This design was run with modified .lib files in place of the original ASAP7 PDK's. Gate delays, capacitances and power were changed (see the excerpt below), so these are not the results of the original ASAP7. The PDK's .lef, .gds and wire RC files are unchanged.

==> src/rtl/spi_ram_rw.sv <==
// spi_ram_rw: SPI-side RAM access controller.
// Command bytes (dc_i=0) control the CPU reset and select an IRAM/DRAM read or
// write mode. Data bytes (dc_i=1) advance a byte address counter and, in the
// write modes, raise a one-cycle one-hot byte enable. RAM data never passes
// through this block.
//
// Ports
//   clk_i             system clock
//   rst_n_i           asynchronous active-low reset
//   dc_i              0 = command byte, 1 = data byte
//   spi_byte_vld_i    one-cycle strobe qualifying spi_byte_data_i
//   spi_byte_data_i   received SPI byte
//   cpu_rst_n_o       active-low CPU reset (held low out of reset)
//   iram_wr_sel_o     IRAM write mode
//   iram_rd_sel_o     IRAM read mode
//   dram_wr_sel_o     DRAM write mode
//   dram_rd_sel_o     DRAM read mode
//   ram_rw_addr_o     current byte address (XLEN bits, wraps)
//   ram_wr_byte_en_o  per-byte write enable pulse, one-hot on addr[1:0]
module spi_ram_rw #(
  parameter int XLEN = 32
) (
  input  logic            clk_i,
  input  logic            rst_n_i,
  input  logic            dc_i,
  input  logic            spi_byte_vld_i,
  input  logic [7:0]      spi_byte_data_i,
  output logic            cpu_rst_n_o,
  output logic            iram_wr_sel_o,
  output logic            iram_rd_sel_o,
  output logic            dram_wr_sel_o,
  output logic            dram_rd_sel_o,
  output logic [XLEN-1:0] ram_rw_addr_o,
  output logic [3:0]      ram_wr_byte_en_o
);

  typedef enum logic [2:0] {
    IDLE    = 3'd0,
    IRAM_WR = 3'd1,
    IRAM_RD = 3'd2,
    DRAM_WR = 3'd3,
    DRAM_RD = 3'd4
  } mode_t;

  localparam logic [7:0] CMD_CPU_RST = 8'h2a;
  localparam logic [7:0] CMD_CPU_RUN = 8'h2b;
  localparam logic [7:0] CMD_IRAM_WR = 8'h2c;
  localparam logic [7:0] CMD_IRAM_RD = 8'h2d;
  localparam logic [7:0] CMD_DRAM_WR = 8'h2e;
  localparam logic [7:0] CMD_DRAM_RD = 8'h2f;

  mode_t            mode;
  mode_t            mode_nxt;
  logic             wr_pend;
  logic [XLEN-1:0]  addr_eff;
  logic             cmd_vld;
  logic             dat_vld;

  // {iram_wr, iram_rd, dram_wr, dram_rd}
  function automatic logic [3:0] sel_of(input mode_t m);
    case (m)
      IRAM_WR: sel_of = 4'b1000;
      IRAM_RD: sel_of = 4'b0100;
      DRAM_WR: sel_of = 4'b0010;
      DRAM_RD: sel_of = 4'b0001;
      default: sel_of = 4'b0000;
    endcase
  endfunction

  assign cmd_vld = spi_byte_vld_i & ~dc_i;
  assign dat_vld = spi_byte_vld_i &  dc_i;

  // A write pulse defers its address increment by one cycle so RAM sees the
  // enable together with the address it was computed from. Any data byte that
  // arrives while that increment is still pending is handled on the
  // already-incremented address, so no byte is lost.
  always_comb begin
    addr_eff = wr_pend ? ram_rw_addr_o + XLEN'(1) : ram_rw_addr_o;
  end

  always_comb begin
    mode_nxt = mode;
    if (cmd_vld) begin
      case (spi_byte_data_i)
        CMD_IRAM_WR: mode_nxt = IRAM_WR;
        CMD_IRAM_RD: mode_nxt = IRAM_RD;
        CMD_DRAM_WR: mode_nxt = DRAM_WR;
        CMD_DRAM_RD: mode_nxt = DRAM_RD;
        default:     mode_nxt = IDLE;
      endcase
    end
  end

  always_ff @(posedge clk_i or negedge rst_n_i) begin
    if (!rst_n_i) begin
      mode             <= IDLE;
      wr_pend          <= 1'b0;
      cpu_rst_n_o      <= 1'b0;
      iram_wr_sel_o    <= 1'b0;
      iram_rd_sel_o    <= 1'b0;
      dram_wr_sel_o    <= 1'b0;
      dram_rd_sel_o    <= 1'b0;
      ram_rw_addr_o    <= '0;
      ram_wr_byte_en_o <= 4'b0000;
    end else begin
      mode <= mode_nxt;
      {iram_wr_sel_o, iram_rd_sel_o, dram_wr_sel_o, dram_rd_sel_o} <= sel_of(mode_nxt);

      // Retire the pending write increment; later assignments may override.
      if (wr_pend) begin
        ram_rw_addr_o    <= addr_eff;
        ram_wr_byte_en_o <= 4'b0000;
        wr_pend          <= 1'b0;
      end

      if (cmd_vld) begin
        // Command clear wins over a pending increment.
        ram_rw_addr_o    <= '0;
        ram_wr_byte_en_o <= 4'b0000;
        wr_pend          <= 1'b0;
        if (spi_byte_data_i == CMD_CPU_RST) cpu_rst_n_o <= 1'b0;
        if (spi_byte_data_i == CMD_CPU_RUN) cpu_rst_n_o <= 1'b1;
      end else if (dat_vld) begin
        case (mode)
          IRAM_WR, DRAM_WR: begin
            ram_rw_addr_o    <= addr_eff;
            ram_wr_byte_en_o <= 4'b0001 << addr_eff[1:0];
            wr_pend          <= 1'b1;
          end
          IRAM_RD, DRAM_RD: begin
            ram_rw_addr_o <= addr_eff + XLEN'(1);
          end
          default: ;
        endcase
      end
    end
  end

endmodule

==> config.mk <==
export PLATFORM = asap7
export DESIGN_NAME = spi_ram_rw
export DESIGN_NICKNAME = d
export VERILOG_FILES = /design/src/rtl/spi_ram_rw.sv
export SDC_FILE = /design/constraint.sdc
export NUM_CORES = 1
export LEC_CHECK = 0
export BUFFER_PORTS_ARGS = -buffer_cell BUFx4_ASAP7_75t_R
export CAP_MARGIN = 20
export CORE_MARGIN = 1
export CORE_UTILIZATION = 59
export CORNER = TC
export DETAILED_ROUTE_END_ITERATION = 8
export PLACE_DENSITY = 0.82
export SETUP_SLACK_MARGIN = 15.0
export SLEW_MARGIN = 20
export SYNTH_ARGS = -nofsm -noshare
export SYNTH_HDL_FRONTEND = slang
export SYNTH_SLANG_ARGS = --single-unit
export TC_NLDM_LIB_FILES = /design/modified/asap7sc7p5t_AO_RVT_TT_nldm_211120.lib /design/modified/asap7sc7p5t_INVBUF_RVT_TT_nldm_220122.lib /design/modified/asap7sc7p5t_OA_RVT_TT_nldm_211120.lib /design/modified/asap7sc7p5t_SIMPLE_RVT_TT_nldm_211120.lib /design/modified/asap7sc7p5t_SEQ_RVT_TT_nldm_220123.lib
==> constraint.sdc <==
# times in ps, capacitances in fF
create_clock -name clk_i -period 850 [get_ports clk_i]
set_clock_uncertainty 10 [all_clocks]
set_input_delay 85 -clock clk_i [delete_from_list [all_inputs] [get_ports clk_i]]
set_output_delay 85 -clock clk_i [all_outputs]
set_load 10 [all_outputs]
==> asap7_excerpts/config.mk <==
# From asap7/config.mk (excerpt)
# A value set with ?= is a default, which the design's own settings replace.
export DONT_USE_CELLS          = *x1p*_ASAP7* *xp*_ASAP7*
export DONT_USE_CELLS          += SDF* ICG*
export PLACE_DENSITY ?= 0.60
export MIN_ROUTING_LAYER       ?= M2
export MIN_CLK_ROUTING_LAYER   ?= M4
export MAX_ROUTING_LAYER       ?= M7
==> asap7_excerpts/tech.lef <==
# From asap7/lef/asap7_tech_1x_201209.lef (excerpt)
LAYER M2
  TYPE ROUTING ;
  DIRECTION HORIZONTAL ;
  WIDTH 0.018 ;
  PITCH 0.045 0.036 ;
END M2
LAYER M3
  TYPE ROUTING ;
  DIRECTION VERTICAL ;
  PITCH 0.036 ;
  WIDTH 0.018 ;
END M3
LAYER M4
  TYPE ROUTING ;
  DIRECTION HORIZONTAL ;
  PITCH 0.048 ;
  WIDTH 0.024 ;
END M4
LAYER M5
  TYPE ROUTING ;
  DIRECTION VERTICAL ;
  PITCH 0.048 ;
  WIDTH 0.024 ;
END M5
LAYER M6
  TYPE ROUTING ;
  DIRECTION HORIZONTAL ;
  PITCH 0.064 ;
  WIDTH 0.032 ;
END M6
LAYER M7
  TYPE ROUTING ;
  DIRECTION VERTICAL ;
  PITCH 0.064 ;
  WIDTH 0.032 ;
  TYPE ROUTING ;
  DIRECTION VERTICAL ;
END M7
# From asap7/lef/asap7sc7p5t_28_R_1x_220121a.lef (excerpt)
SITE asap7sc7p5t
  CLASS CORE ;
  SIZE 0.054 BY 0.270 ;
END asap7sc7p5t
==> asap7_excerpts/setRC.tcl <==
# From asap7/setRC.tcl (excerpt)
# kohm/um and fF/um, for estimates until the routed wires are extracted.
set_layer_rc -layer M2 -resistance 4.62311E-02 -capacitance 1.84542E-01
set_layer_rc -layer M3 -resistance 3.63251E-02 -capacitance 1.53955E-01
set_layer_rc -layer M4 -resistance 2.03083E-02 -capacitance 1.89434E-01
set_layer_rc -layer M5 -resistance 1.93005E-02 -capacitance 1.71593E-01
set_layer_rc -layer M6 -resistance 1.18619E-02 -capacitance 1.76146E-01
set_layer_rc -layer M7 -resistance 1.25311E-02 -capacitance 1.47030E-01
set_wire_rc -signal -resistance 3.23151E-02 -capacitance 1.73323E-01
set_wire_rc -clock -resistance 5.13971E-02 -capacitance 1.44549E-01
==> asap7_excerpts/modified/cells.lib <==
/* modified .lib: these are not the original PDK's values */
/* An excerpt, not the whole library; the values are the modified ones that the flow read. It holds,
   for a selection of cell families, the type with the most instances after synthesis of the first
   run. It also covers part of the worst setup path after layout of the first run. Delay tables are
   given for some arcs of that path, cut to the rows and columns near its slews and loads. Where
   several tables fit an arc's edges, the slowest sets its delay; tables that set no delay on this
   path are left out. Further tables are examples, with their first few index points only. All files
   have the units and conditions of the first. Everything else is left out. */
/* /design/modified/asap7sc7p5t_AO_RVT_TT_nldm_211120.lib (modified) */
library (asap7sc7p5t_AO_RVT_TT_nldm_211120) {
  delay_model : table_lookup;
  capacitive_load_unit (1,ff);
  leakage_power_unit : "1pW";
  time_unit : "1ps";
  voltage_unit : "1V";
  input_threshold_pct_fall : 50;
  input_threshold_pct_rise : 50;
  nom_voltage : 0.7;
  output_threshold_pct_fall : 50;
  output_threshold_pct_rise : 50;
  slew_lower_threshold_pct_fall : 10;
  slew_lower_threshold_pct_rise : 10;
  slew_upper_threshold_pct_fall : 90;
  slew_upper_threshold_pct_rise : 90;
  lu_table_template (delay_template_7x7_x1) {
    variable_1 : input_net_transition;
    variable_2 : total_output_net_capacitance;
  }
  cell (AO21x1_ASAP7_75t_R) {
    area : 0.08748;
    leakage_power () {
      value : 61.8798;
    }
    pin (Y) {
      direction : output;
      function : "(A1 * A2) + (B)";
      timing () {
        related_pin : "A1";
        timing_sense : positive_unate;
        timing_type : combinational;
        cell_rise (delay_template_7x7_x1) {
          index_1 ("5, 10");
          index_2 ("0.72, 1.44");
          values ( \
            "26.0842, 31.2038", \
            "27.8174, 32.9346" \
          );
        }
      }
    }
    pin (A1) {
      direction : input;
      capacitance : 0.544905;
    }
    pin (A2) {
      direction : input;
      capacitance : 0.55862;
    }
    pin (B) {
      direction : input;
      capacitance : 0.559322;
    }
  }
}
/* /design/modified/asap7sc7p5t_INVBUF_RVT_TT_nldm_220122.lib (modified) */
library (asap7sc7p5t_INVBUF_RVT_TT_nldm_211120) {
  lu_table_template (delay_template_7x7_x1) {
    variable_1 : input_net_transition;
    variable_2 : total_output_net_capacitance;
  }
  cell (BUFx2_ASAP7_75t_R) {
    area : 0.0729;
    leakage_power () {
      value : 103.684;
    }
    pin (Y) {
      direction : output;
      function : "A";
      timing () {
        related_pin : "A";
        timing_sense : positive_unate;
        timing_type : combinational;
        cell_rise (delay_template_7x7_x1) {
          index_1 ("5, 10, 20");
          index_2 ("1.44, 2.88");
          values ( \
            "35.1352, 42.0141", \
            "38.8233, 45.5578", \
            "45.5258, 52.3057" \
          );
        }
      }
    }
    pin (A) {
      direction : input;
      capacitance : 0.491537;
    }
  }
  cell (INVx1_ASAP7_75t_R) {
    area : 0.04374;
    leakage_power () {
      value : 47.0661;
    }
    pin (Y) {
      direction : output;
      function : "!A";
      timing () {
        related_pin : "A";
        timing_sense : negative_unate;
        timing_type : combinational;
        cell_rise (delay_template_7x7_x1) {
          index_1 ("5, 10");
          index_2 ("0.72, 1.44, 2.88");
          values ( \
            "9.18651, 13.0889, 20.7154", \
            "11.5701, 15.4491, 23.0262" \
          );
        }
      }
    }
    pin (A) {
      direction : input;
      capacitance : 0.52074;
    }
  }
}
/* /design/modified/asap7sc7p5t_OA_RVT_TT_nldm_211120.lib (modified) */
library (asap7sc7p5t_OA_RVT_TT_nldm_211120) {
  lu_table_template (delay_template_7x7_x1) {
    variable_1 : input_net_transition;
    variable_2 : total_output_net_capacitance;
  }
  cell (OA21x2_ASAP7_75t_R) {
    area : 0.10206;
    leakage_power () {
      value : 80.0199;
    }
    pin (Y) {
      direction : output;
      function : "(A1 * B) + (A2 * B)";
      timing () {
        related_pin : "A1";
        timing_sense : positive_unate;
        timing_type : combinational;
        cell_rise (delay_template_7x7_x1) {
          index_1 ("20, 40");
          index_2 ("1.44, 2.88");
          values ( \
            "35.9354, 40.9665", \
            "43.6748, 48.8147" \
          );
        }
      }
    }
    pin (A1) {
      direction : input;
      capacitance : 0.643433;
    }
    pin (A2) {
      direction : input;
      capacitance : 0.678474;
    }
    pin (B) {
      direction : input;
      capacitance : 0.664279;
    }
  }
}
/* /design/modified/asap7sc7p5t_SIMPLE_RVT_TT_nldm_211120.lib (modified) */
library (asap7sc7p5t_SIMPLE_RVT_TT_nldm_211120) {
  lu_table_template (delay_template_7x7_x1) {
    variable_1 : input_net_transition;
    variable_2 : total_output_net_capacitance;
  }
  power_lut_template (power_template_7x7_x1) {
    variable_1 : input_transition_time;
    variable_2 : total_output_net_capacitance;
  }
  cell (AND2x2_ASAP7_75t_R) {
    area : 0.08748;
    leakage_power () {
      value : 106.348;
    }
    pin (Y) {
      direction : output;
      function : "(A * B)";
      internal_power () {
        related_pin : "B";
        rise_power (power_template_7x7_x1) {
          index_1 ("5, 10");
          index_2 ("1.44, 2.88, 5.76");
          values ( \
            "0.152334, 0.159231, 0.166293", \
            "0.149392, 0.156213, 0.163436" \
          );
        }
      }
    }
    pin (A) {
      direction : input;
      capacitance : 0.405994;
    }
    pin (B) {
      direction : input;
      capacitance : 0.44211;
    }
  }
  cell (AND5x2_ASAP7_75t_R) {
    area : 0.2916;
    pin (Y) {
      direction : output;
      function : "(A * B * C * D * E)";
      timing () {
        related_pin : "E";
        timing_sense : positive_unate;
        timing_type : combinational;
        cell_rise (delay_template_7x7_x1) {
          index_1 ("10, 20, 40, 80");
          index_2 ("5.76, 11.52");
          values ( \
            "90.4544, 113.816", \
            "93.8217, 117.185", \
            "99.2042, 122.554", \
            "107.057, 130.651" \
          );
        }
      }
    }
    pin (A) {
      direction : input;
      capacitance : 0.837829;
    }
    pin (B) {
      direction : input;
      capacitance : 0.797136;
    }
    pin (C) {
      direction : input;
      capacitance : 0.821367;
    }
    pin (D) {
      direction : input;
      capacitance : 0.795999;
    }
    pin (E) {
      direction : input;
      capacitance : 0.785345;
    }
  }
  cell (MAJx2_ASAP7_75t_R) {
    area : 0.13122;
    leakage_power () {
      value : 133.716;
    }
    pin (Y) {
      direction : output;
      function : "(A * B) + (A * C) + (B * C)";
      timing () {
        related_pin : "A";
        timing_sense : positive_unate;
        timing_type : combinational;
        cell_rise (delay_template_7x7_x1) {
          index_1 ("5, 10, 20");
          index_2 ("1.44, 2.88, 5.76");
          values ( \
            "43.3949, 51.0952, 64.1697", \
            "46.3489, 54.0339, 67.1078", \
            "52.8263, 60.4813, 73.5536" \
          );
        }
      }
    }
    pin (A) {
      direction : input;
      capacitance : 0.621523;
    }
    pin (B) {
      direction : input;
      capacitance : 1.17282;
    }
    pin (C) {
      direction : input;
      capacitance : 0.99737;
    }
  }
  cell (NAND2x1_ASAP7_75t_R) {
    area : 0.08748;
    leakage_power () {
      value : 82.112;
    }
    pin (Y) {
      direction : output;
      function : "(!A) + (!B)";
      timing () {
        related_pin : "A";
        timing_sense : negative_unate;
        timing_type : combinational;
        cell_rise (delay_template_7x7_x1) {
          index_1 ("5, 10, 20");
          index_2 ("0.72, 1.44, 2.88");
          values ( \
            "16.4996, 21.2127, 30.4053", \
            "19.2271, 24.0949, 33.2568", \
            "25.0436, 29.8197, 39.0951" \
          );
        }
      }
    }
    pin (A) {
      direction : input;
      capacitance : 1.11891;
    }
    pin (B) {
      direction : input;
      capacitance : 1.11907;
    }
  }
  cell (NOR2x1_ASAP7_75t_R) {
    area : 0.08748;
    leakage_power () {
      value : 41.0314;
    }
    pin (Y) {
      direction : output;
      function : "(!A * !B)";
    }
    pin (A) {
      direction : input;
      capacitance : 0.871183;
    }
    pin (B) {
      direction : input;
      capacitance : 0.884947;
    }
  }
  cell (NOR3x1_ASAP7_75t_R) {
    area : 0.16038;
    pin (Y) {
      direction : output;
      function : "(!A * !B * !C)";
      timing () {
        related_pin : "A";
        timing_sense : negative_unate;
        timing_type : combinational;
        cell_rise (delay_template_7x7_x1) {
          index_1 ("40, 80");
          index_2 ("5.76, 11.52");
          values ( \
            "42.963, 67.6204", \
            "55.0553, 80.9813" \
          );
        }
      }
    }
    pin (A) {
      direction : input;
      capacitance : 1.14478;
    }
    pin (B) {
      direction : input;
      capacitance : 1.11204;
    }
    pin (C) {
      direction : input;
      capacitance : 1.07462;
    }
  }
  cell (OR3x1_ASAP7_75t_R) {
    area : 0.08748;
    leakage_power () {
      value : 51.369;
    }
    pin (Y) {
      direction : output;
      function : "(A) + (B) + (C)";
    }
    pin (A) {
      direction : input;
      capacitance : 0.585594;
    }
    pin (B) {
      direction : input;
      capacitance : 0.547531;
    }
    pin (C) {
      direction : input;
      capacitance : 0.547815;
    }
  }
  cell (OR4x1_ASAP7_75t_R) {
    area : 0.10206;
    pin (Y) {
      direction : output;
      function : "(A) + (B) + (C) + (D)";
      timing () {
        related_pin : "A";
        timing_sense : positive_unate;
        timing_type : combinational;
        cell_fall (delay_template_7x7_x1) {
          index_1 ("80, 160, 320");
          index_2 ("2.88, 5.76, 11.52");
          values ( \
            "68.3387, 81.202, 103.729", \
            "83.196, 96.0204, 118.725", \
            "105.654, 118.676, 141.504" \
          );
        }
      }
    }
    pin (A) {
      direction : input;
      capacitance : 0.590213;
    }
    pin (B) {
      direction : input;
      capacitance : 0.546336;
    }
    pin (C) {
      direction : input;
      capacitance : 0.542299;
    }
    pin (D) {
      direction : input;
      capacitance : 0.56156;
    }
  }
  cell (TIEHIx1_ASAP7_75t_R) {
    area : 0.04374;
    leakage_power () {
      value : 0.47349;
    }
    pin (H) {
      direction : output;
      function : "1";
    }
  }
  cell (XNOR2x2_ASAP7_75t_R) {
    area : 0.16038;
    leakage_power () {
      value : 165.576;
    }
    pin (Y) {
      direction : output;
      function : "(A * B) + (!A * !B)";
      timing () {
        related_pin : "B";
        timing_sense : positive_unate;
        timing_type : combinational;
        when : "A";
        cell_rise (delay_template_7x7_x1) {
          index_1 ("20, 40, 80, 160");
          index_2 ("1.44, 2.88, 5.76");
          values ( \
            "45.0957, 51.3214, 62.0483", \
            "54.8112, 61.123, 71.838", \
            "68.2989, 74.7359, 85.6464", \
            "86.8039, 93.627, 104.82" \
          );
        }
      }
      internal_power () {
        related_pin : "B";
        when : "!A";
        rise_power (power_template_7x7_x1) {
          index_1 ("5, 10");
          index_2 ("1.44, 2.88");
          values ( \
            "0.572938, 0.582109", \
            "0.568306, 0.577097" \
          );
        }
      }
    }
    pin (A) {
      direction : input;
      capacitance : 1.05047;
    }
    pin (B) {
      direction : input;
      capacitance : 1.01558;
    }
  }
}
/* /design/modified/asap7sc7p5t_SEQ_RVT_TT_nldm_220123.lib (modified) */
library (asap7sc7p5t_SEQ_RVT_TT_nldm_220123) {
  lu_table_template (delay_template_7x7) {
    variable_1 : input_net_transition;
    variable_2 : total_output_net_capacitance;
  }
  power_lut_template (passive_power_template_7x1) {
    variable_1 : input_transition_time;
  }
  cell (DFFASRHQNx1_ASAP7_75t_R) {
    area : 0.37908;
    leakage_power () {
      value : 242.386;
    }
    pin (QN) {
      direction : output;
      function : "IQN";
      timing () {
        related_pin : "CLK";
        timing_sense : non_unate;
        timing_type : rising_edge;
        cell_fall (delay_template_7x7) {
          index_1 ("40, 80, 160, 320");
          index_2 ("5.76, 11.52");
          values ( \
            "154.482, 191.048", \
            "168.381, 204.953", \
            "187.326, 223.868", \
            "212.764, 249.358" \
          );
        }
      }
    }
    pin (CLK) {
      direction : input;
      capacitance : 0.495302;
      internal_power () {
        when : "(!D * !RESETN * !SETN * !QN)";
        rise_power (passive_power_template_7x1) {
          index_1 ("5, 10, 20");
          values ( \
            "0.264344, 0.261467, 0.256636" \
          );
        }
      }
    }
    pin (D) {
      direction : input;
      capacitance : 0.600997;
    }
    pin (RESETN) {
      direction : input;
      capacitance : 0.791575;
    }
    pin (SETN) {
      direction : input;
      capacitance : 1.15501;
    }
    ff (IQN,IQNN) {
      clear : "!SETN";
      clocked_on : "CLK";
      next_state : "!D";
      preset : "!RESETN";
    }
  }
}
Results with the modified .lib:
Word-level counts from Yosys, hierarchy flattened
Cells that the tools add are included.

cells by class
  add/subtract/negate cells = 2
  equal/unequal tests = 14
  shift-type cells = 1
  multiplexer cells = 17
  bitwise operators = 3
  reductions and logical operators = 4

operator list
  operator                                                               count
  32-bit two-way mux                                                     4
  32-bit by 1-bit adder with 32-bit output, second input constant        2
  32-bit one-hot mux with 2 select lines                                 1
  8-bit by 6-bit equality test with 1-bit output, second input constant  6
  4-bit two-way mux                                                      4
  4-bit one-hot mux with 4 select lines                                  1
  3-bit by 2-bit equality test with 1-bit output, second input constant  4
  3-bit one-hot mux with 4 select lines                                  1
  3-bit by 1-bit equality test with 1-bit output, second input constant  2
  3-bit equality test, second input constant                             2
  1-bit two-way mux                                                      5
  2-bit OR reduction                                                     2
  1-bit by 2-bit left shift with 4-bit output, first input constant      1
  3-bit two-way mux                                                      1
  1-bit bitwise AND                                                      2
  2-bit AND reduction                                                    1
  2-bit nonzero test                                                     1
  1-bit NOT                                                              1

word-level totals
  flip-flop bits (word level) = 45
  input port bits = 12

Longest topological paths before layout
Gate-level depths: netlist of the first run.

  depth after elaboration = 6
  mapped depth = 10
  gate-level depth less buffers = 7

Worst setup path before layout of the first run
OpenSTA, ideal clock, no wires.

  path kind = register -> register
  start = register ram_rw_addr_o[0]
  end = register ram_rw_addr_o[29]
  setup time = 45.6 ps
  arrival time = 636.1 ps
  data required time = 794.4 ps
  setup slack = 158.3 ps
  stages on the path, launching flop included = 11
  path buffers = 3
  cells stage by stage = DFFASRHQNx1 -> BUFx6f -> OR4x1 -> BUFx6f -> OR3x2 -> BUFx12f -> OR5x1 -> NAND2x1 -> AND5x2 -> AND5x2 -> AO221x2

between the ends
  longest elaborated chain between the ends = 6
  elaborated cells between the ends (all ways) = 7
  those cells by class = 2 x add/sub; 5 x mux

RTL lines
  element                                                                         RTL line  source
  from (decl)                                                                     33        output logic [XLEN-1:0] ram_rw_addr_o,
  from (signal assigned)                                                          111       ram_rw_addr_o <= addr_eff;
  from (signal assigned)                                                          126       ram_rw_addr_o <= addr_eff;
  from (signal assigned)                                                          131       ram_rw_addr_o <= addr_eff + XLEN'(1);
  32-bit by 1-bit adder with 32-bit output                                        78        addr_eff = wr_pend ? ram_rw_addr_o + XLEN'(1) : ram_rw_addr_o;
  32-bit two-way mux *                                                            78
  32-bit by 1-bit adder with 32-bit output or 32-bit two-way mux (tied branches)  131, 110
  32-bit one-hot mux with 2 select lines                                          124       case (mode)
  32-bit two-way mux *                                                            123       end else if (dat_vld) begin
  32-bit two-way mux *                                                            116       if (cmd_vld) begin

Every way passes the cells marked *; elsewhere a longest branch is shown, timed or not.
A chain may end at the register's enable or synchronous reset.

Worst setup path after layout of the first run
  start = register wr_pend
  end = register ram_rw_addr_o[31]

between the ends
  longest elaborated chain between the ends = 5
  elaborated cells between the ends (all ways) = 6
  those cells by class = 1 x add/sub; 5 x mux

RTL lines
  element                                                                         RTL line  source
  from (decl)                                                                     54        logic wr_pend;
  from (signal assigned)                                                          97        wr_pend <= 1'b0;
  from (signal assigned)                                                          113       wr_pend <= 1'b0;
  from (signal assigned)                                                          120       wr_pend <= 1'b0;
  32-bit two-way mux                                                              78
  32-bit by 1-bit adder with 32-bit output or 32-bit two-way mux (tied branches)  131, 110
  32-bit one-hot mux with 2 select lines                                          124
  32-bit two-way mux *                                                            123
  32-bit two-way mux *                                                            116

Marked as above.

The excerpt's cells in the synthesized netlist of the first run
cells by type
  cell type         count  area (um^2)
  INVx1             57     2.493
  DFFASRHQNx1       45     17.059
  XNOR2x2           30     4.811
  AND2x2            30     2.624
  OR3x1             27     2.362
  OR4x1             22     2.245
  NAND2x1           21     1.837
  NOR2x1            19     1.662
  BUFx2             18     1.312
  OA21x2            15     1.531
  AO21x1            13     1.137
  NOR3x1            9      1.443
  AND5x2            4      1.166
  MAJx2             3      0.394
  TIEHIx1           1      0.044
  other types (23)  106    12.874
  all cells         420    54.996

Slew, load and delay along the final worst setup path of the first run
With extracted wires. A load is pins plus wire; the timer also models wire resistance, so a delay can differ from the table's value at that load.

start of the path
  path kind = register -> register
  launch clock arrival = 130.9 ps

arcs
  cell type    pins       edges         input wire delay (ps)  input slew (ps)  fanout  load capacitance (fF)  arc delay (ps)
  DFFASRHQNx1  CLK to QN  rise to fall  0.0                    103.0            9       6.54                   178.4
  OR4x1        A to Y     fall to fall  0.6                    106.9            9       8.07                   94.2
  NOR3x1       A to Y     fall to rise  1.8                    76.9             14      11.49                  78.6
  AND3x1       B to Y     rise to rise  1.4                    127.2            3       2.89                   91.7
  AND5x2       E to Y     rise to rise  0.2                    59.1             5       4.69                   98.4
  XNOR2x2      B to Y     rise to rise  0.4                    55.8             1       1.19                   59.0
  AND5x2       E to Y     rise to rise  0.2                    20.5             1       0.88                   74.2
  OA21x2       A1 to Y    rise to rise  0.1                    26.3             1       0.68                   35.7

end of the path
  arrival time = 845.9 ps
  data required time = 944.8 ps
  setup slack = 99.0 ps

Results with the modified .lib:
==> results of run 1 <==
-- power by group --
group | internal (uW) | switching [uW]
sequential | 33.6 | 0.213
combinational | 2.70 | 6.64
clock | 10.6 | 24.4
total | 46.9 | 31.3
-- cell type report --
cell class              count  area share [%]
multi-input cells         293            52.4
clock inverters             3           0.577
repair buffers             58            9.14
tie cells                  45            3.11
well taps                  70            3.23
flip-flops and latches     45            27.0
clock buffers               5           0.577
inverters                  57            3.95
-- how the worst max path moves through the flow --
stage	slack, ps	end	startpoint	cells past startpoint
2_1_floorplan	158	ram_rw_addr_o[29]	ram_rw_addr_o[0]	10
6_report	99	ram_rw_addr_o[31]	wr_pend	7
3_5_place_dp	132	ram_rw_addr_o[31]	wr_pend	7
4_1_cts	101	ram_rw_addr_o[31]	wr_pend	7
3_3_place_gp	144	ram_rw_addr_o[31]	wr_pend	7
5_1_grt	77	ram_rw_addr_o[25]	wr_pend	7
-- per-stage QoR --
step	instances	cell area, um^2	setup WS (ps)	utilization (%)
finish	576	63.2	99.0	69.6
global route	576	63.2	76.6	69.6
CTS	576	63.2	101	69.6
detailed placement	564	62.2	132	68.4
global placement	564	62.2	144	68.4
floorplan	464	56.9	158	-
-- registers in the layout (all words and copies together), names as in the netlist --
signal	cells
dram_wr_sel_o	1
wr_pend	1
dram_rd_sel_o	1
ram_rw_addr_o	32
ram_wr_byte_en_o	4
iram_rd_sel_o	1
mode	3
iram_wr_sel_o	1
cpu_rst_n_o	1
-- cells in the mapped netlist, types with 2 or more instances --
cell type / count
OA22x2: 2
NOR3x1: 9
OA211x2: 2
AND5x2: 4
OR5x1: 13
OAI22x1: 2
OR3x1: 27
NOR2x1: 19
OA31x2: 7
OR4x1: 22
DFFASRHQNx1: 45
XOR2x2: 2
OA21x2: 15
NAND3x1: 2
NAND2x1: 21
AOI21x1: 2
AO31x2: 2
AND2x2: 30
AO21x1: 13
AO221x2: 2
MAJx2: 3
OAI21x1: 9
XNOR2x2: 30
AND4x1: 11
AND3x1: 20
OR2x2: 14
AO32x1: 5
INVx1: 57
BUFx2: 18
BUFx6f: 4
-- metal layers --
| metal | share of wire (%) | global-route usage, % | vias to the layer above |
|---|---|---|---|
| M6 | 0 | 0 | 0 |
| M1 | - | - | 1578 |
| M3 | 50 | 21.2 | 286 |
| M5 | 1.9 | 1.78 | 0 |
| M2 | 36 | 24.6 | 2249 |
| M4 | 12 | 3.02 | 32 |
| M7 | 0 | 0 | - |
-- worst max-delay path, cell delays in order, from the launching register on --
cell and delay, ps:
DFFASRHQNx1 178, OR4x1 94, NOR3x1 79, AND3x1 92, AND5x2 98, XNOR2x2 59
AND5x2 74, OA21x2 36
-- cell usage in the layout, fill, tap and decap left out, drive strengths merged, types with 3 or more instances in the layout --
cell,Yosys,layout
NOR2,19,19
AND4,12,12
TIEHI,1,45
DFFASRHQN,45,45
OR5,13,13
NOR3,9,9
AO32,5,5
AND5,5,5
MAJ,3,3
OA31,7,7
AND3,20,20
OR3,28,28
XNOR2,30,30
INV,57,60
AO21,13,13
OR4,22,22
OR2,14,14
OAI21,9,9
AND2,31,31
BUF,24,63
NAND2,21,21
OA21,15,15
-- cell families (layout without fill, tap and decap cells) --
family	after synthesis	after routing	share of synthesized area, %
fa+ha+maj	3	3	0.716
other cells	1	45	0.0795
buf+inv	81	123	8.67
compound gates	62	62	14.3
xor+xnor	32	32	9.33
simple gates	196	196	35.9
flops	45	45	31.0
==> results.sh, run 1 <==
export IMPL_status="finished, final reports clean"
export IMPL_die_y_um=11.7
export IMPL_die_w_um=11.7
export IMPL_via_count=4145
export IMPL_yosys_warnings=1
export IMPL_grt_start_max_net_pins=25
export IMPL_die_area_um2=136
export IMPL_finalSetupTns_ps=0
export IMPL_post_route_period_util_pct=88.4
export IMPL_drtIter0Drc=95
export IMPL_r2r_setup_slack_ps=99
export IMPL_ctsHtreeMaxLevel=2
export IMPL_whs_ps=8.73
export IMPL_clock_sinks=45
export IMPL_hold_end="cpu_rst_n_o"
export IMPL_clk_pin_slew_worst_paths_ps=103
export IMPL_place_congestion=0.585
export IMPL_p_leak_uw=0.0380
export IMPL_cp_end_kind="flop"
export IMPL_grt_setup_unrepaired="no"
export IMPL_multiInputGateArea_um2=33.1
export IMPL_max_freq_ghz=1.33
export IMPL_cp_max_fo=14
export IMPL_hp_class="primary input to flop"
export IMPL_dr_pass1_iters=4
export IMPL_grt_pass1_wl_mm=1.85
export IMPL_crit_path_start_kind="flop"
export IMPL_synth_cells=420
export IMPL_ys_seq_area_share_pct=31.0
export IMPL_insertion_delay_ps=132
export IMPL_tightest_slew_ps=209
export IMPL_synth_main_ff_cell="DFFASRHQNx1"
export IMPL_coreArea_um2=90.8
export IMPL_reg2reg_to="ram_rw_addr_o[31]"
export IMPL_whs_path_depth=4
export IMPL_wl_m2_um=410
export IMPL_power_density_nw_per_um2=1240
export IMPL_yosysTopAreaCellShare_pct=31.0
export IMPL_cts_buffers=5
export IMPL_setup_viol=0
export IMPL_nets=517
export IMPL_wl_per_cell_um=1.98
export IMPL_synth_area_um2=55.0
export IMPL_diodes=0
export IMPL_io_pins=53
export IMPL_vdd_drop_max_v=0.000518
export IMPL_grt_pass1_vias=3783
export IMPL_fin_total_pwr_uw=78.2
export IMPL_cts_root_buf="BUFx2"
export IMPL_path_class="flop to flop"
export IMPL_drive_gt1_share_pct=36.0
export IMPL_ant_nets=0
export IMPL_vias_per_cell=7.20
export IMPL_maxSlewHeadroom_pct=34.5
export IMPL_register_area_um2=17.1
export IMPL_yosysTopAreaCell="DFFASRHQNx1"
export IMPL_num_rows=35
export IMPL_postCtsSetupBuffers=0
export IMPL_cts_resized_gates=0
export IMPL_wirelength_mm=1.14
export IMPL_synthTopCellsByArea="DFFASRHQNx1 (31%), XNOR2x2 (8.7%), AND2x2 (4.8%)"
export IMPL_fin_crit_ps=751
export IMPL_nFillCells=486
export IMPL_yosysUniqueCellTypes=38
export IMPL_crit_required_ps=945
export IMPL_syn_area_per_cell_um2=0.131
export IMPL_slew_violations=0
export IMPL_synthArstFlopShare_pct=100
export IMPL_numPortBuffers=52
export IMPL_drc_errors=0
export IMPL_grt_usage_pct=10.4
export IMPL_cts_max_path_buffers=2
export IMPL_rr_startpoint="wr_pend"
export IMPL_wl_m4_um=135
export IMPL_areaGrowthSynthToFinish_pct=14.9
export IMPL_drv_cap=0
export IMPL_r2r_cells=7
export IMPL_ctsHoldBuffers=4
export IMPL_worstPathArrival_ps=846
export IMPL_m3_length_um=572
export IMPL_initial_core_util_pct=60.5
export IMPL_hold_viol_final=0
export IMPL_worstHoldStart="spi_byte_data_i[0]"
export IMPL_cts_tree="built"
export IMPL_grt_overflow=0
export IMPL_dp_hpwl_um=885
export IMPL_ys_ff_latch=45
No activity file was read; power rests on OpenSTA's default activity.
==> inputs of run 2 (changes only) <==
- CTS_CLUSTER_DIAMETER: not set -> 10
- GPL_TIMING_DRIVEN: not set -> 0
Results with the modified .lib:
==> results.sh, run 2 (synthesis results as in run 1) <==
export IMPL_diodes=0
export IMPL_dp_cells=585
export IMPL_nets=539
export IMPL_grt_pass1_wl_mm=1.87
export IMPL_postCtsSetupBuffers=0
export IMPL_max_freq_ghz=1.33
export IMPL_hold_viol_final=0
export IMPL_reg_top3="ram_rw_addr_o: 32 flops, ram_wr_byte_en_o: 4 flops, mode: 3 flops"
export IMPL_vdd_drop_max_v=0.000530
export IMPL_grt_pass1_vias=3911
export IMPL_areaGrowthSynthToFinish_pct=18.6
export IMPL_ant_nets=0
export IMPL_final_cell_mix="INVx1 (57), BUFx4 (51), DFFASRHQNx1 (45), TIEHIx1 (45)"
export IMPL_place_congestion=0.627
export IMPL_cp_end_kind="flop"
export IMPL_grt_usage_pct=10.6
export IMPL_coreArea_um2=90.8
export IMPL_setup_viol=0
export IMPL_wl_per_cell_um=1.94
export IMPL_cts_tree="built"
export IMPL_status="finished, final reports clean"
export IMPL_clock_sinks=45
export IMPL_io_pins=53
export IMPL_m3_length_um=580
export IMPL_maxSlewHeadroom_pct=29.9
export IMPL_power_density_nw_per_um2=1170
export IMPL_cp_max_fo=10
export IMPL_hp_class="primary input to flop"
export IMPL_numPortBuffers=51
export IMPL_post_route_period_util_pct=88.3
export IMPL_die_y_um=11.7
export IMPL_utilization_pct=71.8
export IMPL_worstHoldStart="spi_byte_data_i[1]"
export IMPL_drv_cap=0
export IMPL_grt_start_max_net_pins=46
export IMPL_ctsHtreeMaxLevel=2
export IMPL_cts_max_path_buffers=2
export IMPL_wl_m4_um=126
export IMPL_hold_end="mode[2]"
export IMPL_die_area_um2=136
export IMPL_top_register="ram_rw_addr_o"
export IMPL_cts_buffers=5
export IMPL_grt_setup_unrepaired="no"
export IMPL_cts_root_buf="BUFx2"
export IMPL_dr_pass1_iters=4
export IMPL_crit_required_ps=939
export IMPL_drc_errors=0
export IMPL_fin_crit_ps=751
export IMPL_reg2reg_to="ram_rw_addr_o[25]"
export IMPL_slew_violations=0
export IMPL_fin_cells=598
export IMPL_via_count=4253
export IMPL_rr_startpoint="wr_pend"
export IMPL_die_w_um=11.7
export IMPL_r2r_cells=10
export IMPL_num_rows=35
export IMPL_worstPathArrival_ps=840
export IMPL_vias_per_cell=7.11
export IMPL_p_leak_uw=0.0415
export IMPL_clk_pin_slew_worst_paths_ps=102
export IMPL_grt_overflow=0
export IMPL_path_class="flop to flop"
export IMPL_wirelength_mm=1.16
export IMPL_drive_gt1_share_pct=38.6
export IMPL_wl_m2_um=420
export IMPL_layout_commonest_cell="INVx1"
export IMPL_initial_core_util_pct=60.5
export IMPL_r2r_setup_slack_ps=99
export IMPL_whs_path_depth=4
export IMPL_tightest_slew_ps=224
export IMPL_finalSetupTns_ps=0
export IMPL_cts_resized_gates=0
export IMPL_insertion_delay_ps=131
export IMPL_dp_hpwl_um=903
export IMPL_crit_path_start_kind="flop"
export IMPL_largest_register_ffs=32
export IMPL_drtIter0Drc=103
## run 2: changes by cell type in the layout (fill, tap and decap cells not counted)
cell,before,now
BUFx12f,0,1
BUFx2,9,28
BUFx3,2,0
BUFx4,52,51
BUFx4f,0,1
BUFx6f,0,4
INVx4,0,1
INVx8,1,0
## run 2: worst max-delay path: stages, from the launching register on
cell	delay, ps
DFFASRHQNx1	130
BUFx6f	57
OR4x1	25
BUFx6f	46
NOR3x1	37
BUFx6f	72
NAND2x1	30
AND4x2	90
AND4x1	92
AND5x1	87
OA21x2	36
## run 2: area by class of cell
type / count / area [um^2]
Buffer: 24 / 2.27
Clock buffer: 5 / 0.365
Clock inverter: 3 / 0.306
Fill cell: 513 / 25.6
Inverter: 57 / 2.49
Multi-Input combinational cell: 293 / 33.1
Sequential cell: 45 / 17.1
Tap cell: 70 / 2.04
Tie cell: 45 / 1.97
Timing Repair Buffer: 56 / 5.57
## run 2: worst max path at each step
stage / start / end / slack [ps]
6_report: wr_pend / ram_rw_addr_o[25] / 99
5_1_grt: wr_pend / ram_rw_addr_o[25] / 81
4_1_cts: ram_rw_addr_o[0] / ram_rw_addr_o[29] / 103
3_5_place_dp: ram_rw_addr_o[0] / ram_rw_addr_o[29] / 126
3_3_place_gp: ram_rw_addr_o[0] / ram_rw_addr_o[29] / 128
2_1_floorplan: ram_rw_addr_o[0] / ram_rw_addr_o[29] / 158
## run 2: power breakdown
group	internal, uW	switching, uW
sequential	33.5	0.113
combinational	2.87	6.82
clock	9.36	23.8
total	45.8	30.8
## run 2: through the flow
stage	total power (uW)	area, um^2	setup WS, ps	hold WS (ps)
floorplan	40.6	56.9	158	39.2
global placement	44.1	64.2	128	107
detailed placement	44.2	64.2	126	107
CTS	76.7	64.9	103	0.617
global route	79.5	65.2	80.8	5.79
finish	76.6	65.2	99.4	12.4
## run 2: timing repair
item / CTS / global route
endpoints found under the setup margin: 0 / 0
endpoints found under the hold margin: 45 / 26
hold buffers: 1 / 4
## run 2: per-layer routing
layer | GRT usage (%) | share of wire, %
M7 | 0 | 0
M6 | 0 | 0
M5 | 2.57 | 3.1
M4 | 2.69 | 11
M3 | 21.6 | 50
M2 | 24.7 | 36
